File: src/rtl/riscv_pkg.sv
// Shared RV32 constants and the payload carried through the fetch queue.
package riscv_pkg;

  localparam int unsigned XLEN = 32;

  localparam logic [XLEN-1:0] NOP_INSTR        = 32'h0000_0013;
  localparam logic [XLEN-1:0] RESET_PC_DEFAULT = 32'h0000_0000;

  typedef struct packed {
    logic [XLEN-1:0] instr;
    logic [XLEN-1:0] pc;
  } fetch_pkt_t;

  // Force a byte address onto a 32-bit word boundary.
  function automatic logic [XLEN-1:0] align_word(input logic [XLEN-1:0] addr);
    return addr & ~XLEN'(3);
  endfunction

endpackage

File: src/rtl/fetch_buf.sv
// Two-entry instruction+pc queue between the ROM response and decode.
// Entry "head" is always the oldest word; push and pop may coincide.
module fetch_buf
  import riscv_pkg::*;
#(
  parameter logic [XLEN-1:0] RESET_PC = RESET_PC_DEFAULT
) (
  input  logic       clk,
  input  logic       rst_n,
  input  logic       push,
  input  fetch_pkt_t din,
  input  logic       pop,
  input  logic       flush,
  output fetch_pkt_t head,
  output logic [1:0] count
);

  localparam fetch_pkt_t RESET_PKT = '{instr: NOP_INSTR, pc: RESET_PC};

  fetch_pkt_t entry1;
  logic       do_pop;
  logic       do_push;

  assign do_pop  = pop && (count != 2'd0);
  assign do_push = push && ((count != 2'd2) || do_pop);

  // Shift-style storage: a pop moves entry1 into head.
  always_ff @(posedge clk or negedge rst_n) begin
    if (!rst_n) begin
      head   <= RESET_PKT;
      entry1 <= RESET_PKT;
      count  <= 2'd0;
    end else if (flush) begin
      count <= 2'd0;
    end else begin
      case ({do_push, do_pop})
        2'b11: begin
          if (count == 2'd1) begin
            head <= din;
          end else begin
            head   <= entry1;
            entry1 <= din;
          end
        end
        2'b10: begin
          if (count == 2'd0) head <= din;
          else               entry1 <= din;
          count <= count + 2'd1;
        end
        2'b01: begin
          head  <= entry1;
          count <= count - 2'd1;
        end
        default: ;
      endcase
    end
  end

endmodule

File: src/rtl/fetch_unit.sv
// Instruction fetch: issues word reads to a 1-cycle ROM, buffers responses
// in a 2-entry queue and hands them to decode with a valid/ready handshake.
module fetch_unit
  import riscv_pkg::*;
#(
  parameter int unsigned     N        = 1024,
  parameter logic [XLEN-1:0] RESET_PC = RESET_PC_DEFAULT
) (
  input  logic                 clk,
  input  logic                 rst_n,
  output logic                 imem_re,
  output logic [$clog2(N)-1:0] imem_a,
  input  logic [XLEN-1:0]      imem_rd,
  input  logic                 redirect,
  input  logic [XLEN-1:0]      redirect_pc,
  output logic                 if_valid,
  input  logic                 if_ready,
  output logic [XLEN-1:0]      if_instr,
  output logic [XLEN-1:0]      if_pc
);

  localparam int unsigned AW = $clog2(N);

  logic [XLEN-1:0] pc;
  logic [XLEN-1:0] inflight_pc;
  logic            inflight;
  logic [1:0]      count;
  logic [1:0]      pending;
  logic            pop;
  logic            push;
  fetch_pkt_t      head;
  fetch_pkt_t      resp;

  // Buffered plus outstanding words never exceed the queue depth.
  assign pending  = count + 2'(inflight);
  assign if_valid = (count != 2'd0) && !redirect;
  assign pop      = if_valid && if_ready;
  assign imem_re  = rst_n && !redirect && ((pending < 2'd2) || pop);
  assign imem_a   = pc[AW+1:2];

  // A redirect cancels the response that is landing this cycle.
  assign push = inflight && !redirect;
  assign resp = '{instr: imem_rd, pc: inflight_pc};

  assign if_instr = head.instr;
  assign if_pc    = head.pc;

  always_ff @(posedge clk or negedge rst_n) begin
    if (!rst_n) begin
      pc          <= align_word(RESET_PC);
      inflight    <= 1'b0;
      inflight_pc <= RESET_PC;
    end else if (redirect) begin
      pc       <= align_word(redirect_pc);
      inflight <= 1'b0;
    end else begin
      inflight <= imem_re;
      if (imem_re) begin
        pc          <= pc + XLEN'(4);
        inflight_pc <= pc;
      end
    end
  end

  fetch_buf #(
    .RESET_PC (RESET_PC)
  ) u_buf (
    .clk   (clk),
    .rst_n (rst_n),
    .push  (push),
    .din   (resp),
    .pop   (pop),
    .flush (redirect),
    .head  (head),
    .count (count)
  );

endmodule
File: config.mk
export PLATFORM = ihp-sg13g2
export DESIGN_NAME = fetch_unit
export DESIGN_NICKNAME = d
export VERILOG_FILES = /design/src/rtl/riscv_pkg.sv /design/src/rtl/fetch_buf.sv /design/src/rtl/fetch_unit.sv
export SDC_FILE = /design/constraint.sdc
export NUM_CORES = 1
export LEC_CHECK = 0
export BUFFER_PORTS_ARGS = -buffer_cell sg13g2_buf_4
export CAP_MARGIN = 20
export CELL_PAD_IN_SITES_DETAIL_PLACEMENT = 0
export CELL_PAD_IN_SITES_GLOBAL_PLACEMENT = 2
export CORE_ASPECT_RATIO = 1.25
export CORE_MARGIN = 20
export CORE_UTILIZATION = 42
export CTS_CLUSTER_DIAMETER = 30
export DETAILED_ROUTE_END_ITERATION = 10
export PLACE_DENSITY_LB_ADDON = 0.1
export SLEW_MARGIN = 30
export SYNTH_ARGS = -nofsm -noshare
export SYNTH_HDL_FRONTEND = slang
export SYNTH_HIERARCHICAL = 1
export SYNTH_SLANG_ARGS = --single-unit
File: constraint.sdc
create_clock -name clk -period 1.6 [get_ports clk]
set_input_delay 0.08 -clock clk [delete_from_list [all_inputs] [get_ports clk]]
set_output_delay 0.08 -clock clk [all_outputs]
set_load 0.1 [all_outputs]
Word-level counts from Yosys, hierarchy flattened --
Index checks and enable logic that the tools add are counted.
Operators by class: add/sub/neg operators 4, multipliers 0, divide/modulo/power cells 0, magnitude comparators 1, equality and inequality tests 8, shift-type cells 0, mux-type cells 11, bitwise logic cells 1, reductions and logical operators 19
Operators with widths (count):
- 64-bit two-way mux | 4
- 64-bit one-hot mux with 3 select lines | 1
- 64-bit one-hot mux with 2 select lines | 1
- 32-bit two-way mux | 2
- 32-bit by 3-bit adder with 32-bit output, second input constant | 1
- 1-bit logical AND | 7
- 2-bit inequality test, second input constant | 3
- 2-bit nonzero test | 3
- 3-bit nonzero test | 2
- 2-bit by 1-bit equality test with 1-bit output, second input constant | 2
- 2-bit equality test, second input constant | 2
- 2-bit one-hot mux with 2 select lines | 1
- 4-bit AND reduction | 1
- 3-bit AND reduction | 1
- 2-bit by 1-bit adder with 2-bit output | 1
- 2-bit by 1-bit adder with 2-bit output, second input constant | 1
- 2-bit zero test | 1
- 1-bit logical OR | 2
- 2-bit < comparator, second input constant | 1
- 2-bit two-way mux | 1
- 2-bit by 1-bit inequality test with 1-bit output, second input constant | 1
- 2-bit AND reduction | 1
- 2-bit by 1-bit subtractor with 2-bit output, second input constant | 1
- 1-bit zero test | 1
- 2 further kinds | 2
Word-level totals: flip-flop bits (word level) 195, latch bits 0, RAM bits 0, bits in read-only memories 0, output and inout port bits 76, memories kept 0

Logic depth before layout (Yosys ltp) --
Gate-level depths: netlist of run 1.
depth in word-level cells 9, mapped depth 12, mapped depth without buffers 7

By module --
Netlist of run 1, hierarchy kept.
Modules (own cells, without submodules):
- fetch_buf | times used 1, cells an instance 376, area an instance 10781.2 µm², seq. area each 6368.5 µm²
- fetch_unit | times used 1, cells an instance 302, area an instance 5593.8 µm², seq. area each 2988.3 µm²

Least setup slack after synthesis of run 1 --
No wires, ideal clock.
path type input -> register, start point in redirect, end point reg u_buf/head[10] (netlist name), library setup time 0.126 ns, arrival time 1.972 ns, slack -0.498 ns, cell stages on the path 11, buffers on the path 5, path through buf_1 -> buf_1 -> nor2_1 -> and2_1 -> buf_16 -> nor2b_2 -> a21oi_2 -> buf_16 -> buf_16 -> mux2_1 -> mux2_1
Between the ends: cells in the longest elaborated chain, start to end 9, elaborated cells on any way between the ends 15
RTL lines:
- from (decl) | line fetch_unit.sv:14 | input logic redirect,
- 1-bit zero test * | line fetch_unit.sv:36 | assign if_valid = (count != 2'd0) && !redirect;
- 1-bit logical AND * | line fetch_unit.sv:36
- via if_valid | line fetch_unit.sv:16 | output logic if_valid,
- 1-bit logical AND * | line fetch_unit.sv:37 | assign pop = if_valid && if_ready;
- via pop | line fetch_unit.sv:29 | logic pop;
- 1-bit logical AND * | line fetch_buf.sv:24 | assign do_pop = pop && (count != 2'd0);
- 1-bit logical OR | line fetch_buf.sv:25 | assign do_push = push && ((count != 2'd2) || do_pop);
- 1-bit logical AND | line fetch_buf.sv:25
- 2-bit equality test or 2-bit by 1-bit equality test with 1-bit output (tied branches) | line fetch_buf.sv:36 | case ({do_push, do_pop})
- 2-bit by 1-bit inequality test with 1-bit output (no source line) or 3-bit nonzero test (tied branches)
- 3-bit AND reduction (no source line)
Mark *: on every way through the listed nets, which the timed path passes. The rest lies on a longest branch. A chain may end at the register's enable or synchronous reset.

Worst setup path in the final report of run 1 --
start point reg u_buf.count[1], end point reg u_buf/head[4] (netlist name)
Between the ends: cells in the longest elaborated chain, start to end 9, elaborated cells on any way between the ends 17
RTL lines:
- from (decl) | line fetch_buf.sv:15 | output logic [1:0] count
- from (signal assigned) | line fetch_buf.sv:48 | count <= count + 2'd1;
- from (signal assigned) | line fetch_buf.sv:52 | count <= count - 2'd1;
- 2-bit nonzero test | line fetch_buf.sv:24, fetch_unit.sv:36
- 1-bit logical AND | line fetch_unit.sv:36
- 1-bit logical AND | line fetch_unit.sv:37
- 1-bit logical AND | line fetch_buf.sv:24
- 1-bit logical OR | line fetch_buf.sv:25
- 1-bit logical AND | line fetch_buf.sv:25
- 2-bit equality test or 2-bit by 1-bit equality test with 1-bit output (tied branches) | line fetch_buf.sv:36
- 2-bit by 1-bit inequality test with 1-bit output (no source line) or 3-bit nonzero test (tied branches)
- 3-bit AND reduction (no source line)
Parallel ways exist; a longest one is shown, timed or not.

==> out/qor.yml, run 1 <==
outcome:
  status: "finished, violations left"
  violations: "fanout limit"
timing:
  timing.fmax_mhz: 668
  rsz0062_at_grt: "no"
  hold_viol: 0
  fin_crit_sh: 0.936
  slew_violations: 0
  fanout_violations: 1
  worstMarginPinSlew_ps: 286
  fin_setup_tns_ps: 0
  setup_violations: 0
  relSlewSlack: 0.886
  fin_crit_ps: 1500
  clock_skew_ps: 8.92
min_path:
  min_path_type: "input pin to flop"
  holdPathEnd: "pc[31]$_DFFE_PN0P_"
  min_path_cells: 4
  min-delay-start: "redirect_pc[31]"
clock_tree:
  cts.sinks: 191
  cts_tree: "done"
  cts.htree.levels: 5
  cts_buffers: 49
  root_buffer: "buf_8"
  cts.clk_slew.worst_paths_ps: 30
  insertion_delay_ps: 370
  cts_buffer_depth: 3
die:
  n_tap_cell: 0
  pin_count: 144
  start_util: 0.431
  core_area_sq_um: 38000
  die_w_um: 217
  rows: 57
  fp.dieH_um: 261
  die-area_sq_um: 56500
layout:
  area_growth_pct: 27.6
  multi_input_area_sq_um: 6000
  seqCellArea_sq_um: 9360
  nets: 1048
  stdcell_area_sq_um: 20900
  fillers: 1939
  layout_commonest_cell: "mux2_1"
  final_cell_mix: "mux2_1 (218), dfrbpq_1 (189), buf_4 (142)"
  final_layout_size_suffix_gt1_frac: 0.224
  diodes: 0
yosys:
  synth_area_sq_um: 16400
  ys.warnings.count: 4
  ys.flop_type: "dfrbpq_1"
  synth-seq-cells: 191
  syn_inst: 678
  synthDistinctLibCells: 35
  syn_avg_cell_area_sq_um: 24.2
  synth-seq-area-share: 0.571
detailed_routing:
  wl_mm: 29.1
  wl_per_cell_um: 29.7
  drc: 0
  dr.first_iter.drc_count: 170
  vias_per_cell: 6.02
  dr_total_vias: 5897
  drt_pass1_iterations: 4
  ant_nets: 0
critical_path:
  start_kind: "flop"
  endpoint_kind: "flop"
  criticalPathCategory: "flop to flop"
  reg2reg_to: "u_buf/head[4]$_DFFE_PN0P_"
  crit_fanout: 8
  r2r_start: "u_buf/count[1]$_DFFE_PN0P_"
  cp_data_arrival_time_ps: 1750
  reg2reg_depth: 8
  r2r_slack_ps: 100
  cp.required_ps: 1850
  cp-startpoint: "u_buf/count[1]$_DFFE_PN0P_"
power:
  p_seq_frac: 0.513
  intPower_w: 0.0116
  vdd_drop_max_mv: 8.13
  p_per_area_nw_per_um2: 732
  pwr-share-comb: 0.197
  sw_frac_of_total: 0.239
  p_switching_w: 0.00365
  leakagePower_nw: 1250
  power_frac_clock: 0.289
global_routing:
  grt_max_degree: 17
  grt-ovfl-total: 0
  grt_pass1_wl_mm: 45.6
  grt_pass1_vias: 6558
  antenna_found_initial: 0
  grt_use_total: 0.0696
placement:
  place_congestion: 0.560
  portBuffers: 141
  dpl_cell_area_sq_um: 18400
  dp_hpwl_mm: 22.3
flow_run:
  cap_viol_max_count: 0
power by group through the flow:
| stage | Sequential [W] | Clock, W | Combinational, W |
|---|---|---|---|
| 5_1_grt | 0.00792 | 0.00471 | 0.00316 |
| 3_3_place_gp | 0.00789 | 0 | 0.00293 |
| 3_5_place_dp | 0.00792 | 0 | 0.00294 |
| 6_report | 0.00785 | 0.00442 | 0.00302 |
| 2_1_floorplan | 0.00901 | 0 | 0.000976 |
| 4_1_cts | 0.00787 | 0.00450 | 0.00305 |
repair_timing:
action	CTS	global route
gates resized for setup	1	1
hold buffers	62	0
endpoints found under the setup margin	1	1
endpoints found under the hold margin	90	0
setup buffers	1	0
gates cloned	0	0
routing by layer:
metal | GRT usage | part of all wire | vias up | wire length, um
Metal1 | - | - | 3153 | -
Metal2 | 0.166 | 0.52 | 2690 | 15000
Metal3 | 0.117 | 0.47 | 54 | 13800
Metal4 | 0.000388 | 0.0094 | 0 | 274
Metal5 | 0 | 0 | - | 0
how the worst max path moves through the flow:
stage,to,cells after the start
floorplan,u_buf/head[19]$_DFFE_PN0P_,10
global placement,u_buf/head[8]$_DFFE_PN0P_,8
detailed placement,u_buf/head[4]$_DFFE_PN0P_,8
CTS,imem_re,6
global route,u_buf/entry1[46]$_DFFE_PN0P_,8
finish,u_buf/head[4]$_DFFE_PN0P_,8
sequential cells by signal (all words and copies together) (netlist names):
name / count
u_buf/count: 2
inflight_pc: 30
u_buf/head: 64
u_buf/entry1: 64
pc: 30
inflight: 1
logic make-up (layout without fill, tap and decap cells):
group,count (synthesis),after routing,synth area share
xor+xnor,27,27,0.0239
flops,191,191,0.571
buf+inv,67,366,0.0621
other cells,1,4,0.000443
simple gates,130,130,0.0748
mux,219,219,0.243
compound gates,43,43,0.0246
cell type report:
class,count,area share
Clock buffer,50,0.0723
Multi-Input combinational cell,419,0.287
Sequential cell,191,0.448
Clock inverter,1,0.000260
Inverter,13,0.00339
Timing Repair Buffer,302,0.188
Tie cell,4,0.00139
critical path: stages, from the launching register on:
cell      delay [ps]
dfrbpq_2         210
buf_1            120
buf_1            140
nand2b_1          90
a21oi_2          190
buf_8            150
buf_2            160
mux2_1           190
mux2_1           120
stage by stage:
stage | hold WS, ps | setup WS (ps) | total power (W) | utilization | instances
2_1_floorplan | 136 | -14.4 | 0.00999 | - | 681
3_3_place_gp | 246 | 172 | 0.0108 | 0.484 | 866
3_5_place_dp | 248 | 90.2 | 0.0109 | 0.484 | 866
4_1_cts | 7.48 | 77.4 | 0.0154 | 0.550 | 980
5_1_grt | 23.3 | 17.8 | 0.0158 | 0.551 | 980
6_report | 25.1 | 102 | 0.0153 | 0.551 | 980
Yosys cell counts, drive strengths merged (2+ instances only):
master,instances,area [sq um]
and3,5,63.5
nand3,10,90.7
o21ai,37,336
xnor2,14,203
nand3b,4,50.8
and2,9,81.6
dfrbpq,191,9360
a21oi,4,41.7
nor2,8,61.7
buf,54,945
nor2b,6,58.1
nor4,11,120
mux2,219,3980
and4,6,88.9
nand2,43,312
inv,13,70.8
xor2,13,189
or2,2,18.1
nand4,17,185
nand2b,4,36.3
nor3,4,43.5
Note: power is estimated with default switching activity, not from simulation.
==> run 2: changes to the inputs <==
- CORE_MARGIN: 20 -> 25
==> out/qor.yml, run 2 (synthesis results as in run 1) <==
timing:
  fin_crit_ps: 1440  # was 1500 ps
  fanout_violations: 1  # unchanged
  worst_slack_ps: 165  # was 102 ps
  fin_crit_sh: 0.897  # was 0.936
  relSlewSlack: 0.895  # was 0.886
  worstMarginPinSlew_ps: 264  # was 286 ps
  timing.fmax_mhz: 697  # was 668 MHz
  hold_viol: 0  # unchanged
  slew_violations: 0  # unchanged
  rsz0062_at_grt: "no"  # unchanged
  clock_skew_ps: 5.07  # was 8.92 ps
  setup_violations: 0  # unchanged
  fin_setup_tns_ps: 0  # unchanged
clock_tree:
  root_buffer: "buf_8"  # unchanged
  insertion_delay_ps: 370  # about the same
  cts.sinks: 191  # unchanged
  cts_buffer_depth: 3  # unchanged
  cts_buffers: 49  # unchanged
  cts_tree: "done"  # unchanged
  cts.clk_slew.worst_paths_ps: 30  # about the same
  cts.htree.levels: 5  # unchanged
detailed_routing:
  wl_mm: 30.2  # was 29.1 mm
  dr.first_iter.drc_count: 217  # was 170
  ant_nets: 0  # unchanged
  wl_per_cell_um: 30.6  # was 29.7 um
  drt_pass1_iterations: 5  # was 4
  dr_total_vias: 5957  # was 5897
  vias_per_cell: 6.02  # about the same
  drc: 0  # unchanged
die:
  rows: 58  # was 57
  n_tap_cell: 0  # unchanged
  pin_count: 144  # unchanged
  fp.dieH_um: 271  # was 261 um
  core_area_sq_um: 38600  # was 38000 sq um
  die_w_um: 227  # was 217 um
  die-area_sq_um: 61400  # was 56500 sq um
  start_util: 0.424  # was 0.431
layout:
  reg_top3: "u_buf/entry1: 64 flops, u_buf/head: 64 flops"  # unchanged
  multi_input_area_sq_um: 6010  # was 6000 sq um
  diodes: 0  # unchanged
  layout_commonest_cell: "mux2_1"  # unchanged
  area_growth_pct: 28.3  # was 27.6%
  nets: 1056  # was 1048
  final_cell_mix: "mux2_1 (217), dfrbpq_1 (189), buf_4 (142)"  # was mux2_1 (218), dfrbpq_1 (189), buf_4 (142)
  final_layout_size_suffix_gt1_frac: 0.232  # was 0.224
  fillers: 1999  # was 1939
  seqCellArea_sq_um: 9360  # unchanged
power:
  sw_frac_of_total: 0.239  # about the same
  vdd_drop_max_mv: 9.20  # was 8.13 mV
  p_per_area_nw_per_um2: 729  # was 732 nW/um^2
  p_seq_frac: 0.512  # was 0.513
  total_power_w: 0.0153  # about the same
  power_frac_clock: 0.289  # about the same
  pwr-share-comb: 0.199  # was 0.197
  leakagePower_nw: 1280  # was 1250 nW
  intPower_w: 0.0117  # was 0.0116 W
  p_switching_w: 0.00367  # was 0.00365 W
outcome:
  violations: "fanout limit"  # unchanged
  status: "finished, violations left"  # unchanged
global_routing:
  grt_max_degree: 17  # unchanged
  grt_use_total: 0.0660  # was 0.0696
  grt_pass1_wl_mm: 46.5  # was 45.6 mm
  grt_pass1_vias: 6689  # was 6558
  antenna_found_initial: 0  # unchanged
  grt-ovfl-total: 0  # unchanged
flow_run:
  cap_viol_max_count: 0  # unchanged
critical_path:
  criticalPathCategory: "flop to flop"  # unchanged
  crit_fanout: 8  # unchanged
  start_kind: "flop"  # unchanged
  cp.required_ps: 1850  # about the same
  cp_data_arrival_time_ps: 1690  # was 1750 ps
  r2r_slack_ps: 160  # was 100 ps
  endpoint_kind: "flop"  # unchanged
placement:
  dp_hpwl_mm: 23.4  # was 22.3 mm
  portBuffers: 141  # unchanged
  place_congestion: 0.550  # was 0.560
  place_ws_ps: 149  # was 90.2 ps
min_path:
  min_path_type: "input pin to flop"  # unchanged
run 2: final cells by class:
class / count / area share
tie: 4 / 0.00138
timing repair buffer: 310 / 0.192
clock inverter: 1 / 0.000259
sequential: 191 / 0.445
clock buffer: 51 / 0.0723
multi-input combinational: 419 / 0.286
inverter: 13 / 0.00337
run 2: power groups by stage:
stage / clock network [W] / logic (W) / registers, W
2_1_floorplan: 0 / 0.000976 / 0.00901
3_3_place_gp: 0 / 0.00295 / 0.00789
3_5_place_dp: 0 / 0.00297 / 0.00791
4_1_cts: 0.00451 / 0.00308 / 0.00786
5_1_grt: 0.00470 / 0.00320 / 0.00792
6_report: 0.00443 / 0.00305 / 0.00784
run 2: metal layers:
layer   track usage  up-vias  routed length (um)
Metal2        0.155     2723               15300
Metal4     0.000358        0                 287
Metal3        0.113       52               14700
Metal5            0        -                   0
Metal1            -     3182                   -
run 2: critical path, cell delays in order (launching register included):
cell and delay, ps:
dfrbpq_2 230, nor2_2 50, nor2_2 60, and2_2 140
nor2b_2 70, a21oi_2 150, buf_8 130, buf_1 170
mux2_1 200, mux2_1 110
run 2: through the flow:
stage          hold WS (ps)  instances  instance area (sq um)  utilization
3_5_place_dp            247        872                  18400        0.477
6_report               53.7        989                  21000        0.544
2_1_floorplan           136        681                  16400            -
4_1_cts                28.3        989                  21000        0.544
5_1_grt                43.7        989                  21000        0.544
3_3_place_gp            246        872                  18400        0.477
run 2: repair_timing:
| item | 4_1_cts | 5_1_grt |
|---|---|---|
| setup buffers | 1 | 0 |
| resized for setup | 0 | 3 |
| setup endpoints to repair | 1 | 1 |
| endpoints found under the hold margin | 92 | 0 |
| hold buffers | 64 | 0 |
| pin swaps | 1 | 0 |
| gates cloned | 0 | 0 |
run 2: worst paths after layout:
path,endpoint,start,depth (start not counted)
min in group asynchronous,pc[9]$_DFFE_PN0P_,rst_n,2
max in group asynchronous,u_buf/head[59]$_DFFE_PN0P_,rst_n,6
hold / removal,u_buf/count[0]$_DFFE_PN0P_,if_ready,4
hold reg to reg,u_buf/entry1[33]$_DFFE_PN1P_,u_buf/entry1[33]$_DFFE_PN1P_,2
setup reg to reg,u_buf/head[19]$_DFFE_PN0P_,u_buf/count[0]$_DFFE_PN0P_,9
setup / recovery,u_buf/head[19]$_DFFE_PN0P_,u_buf/count[0]$_DFFE_PN0P_,9
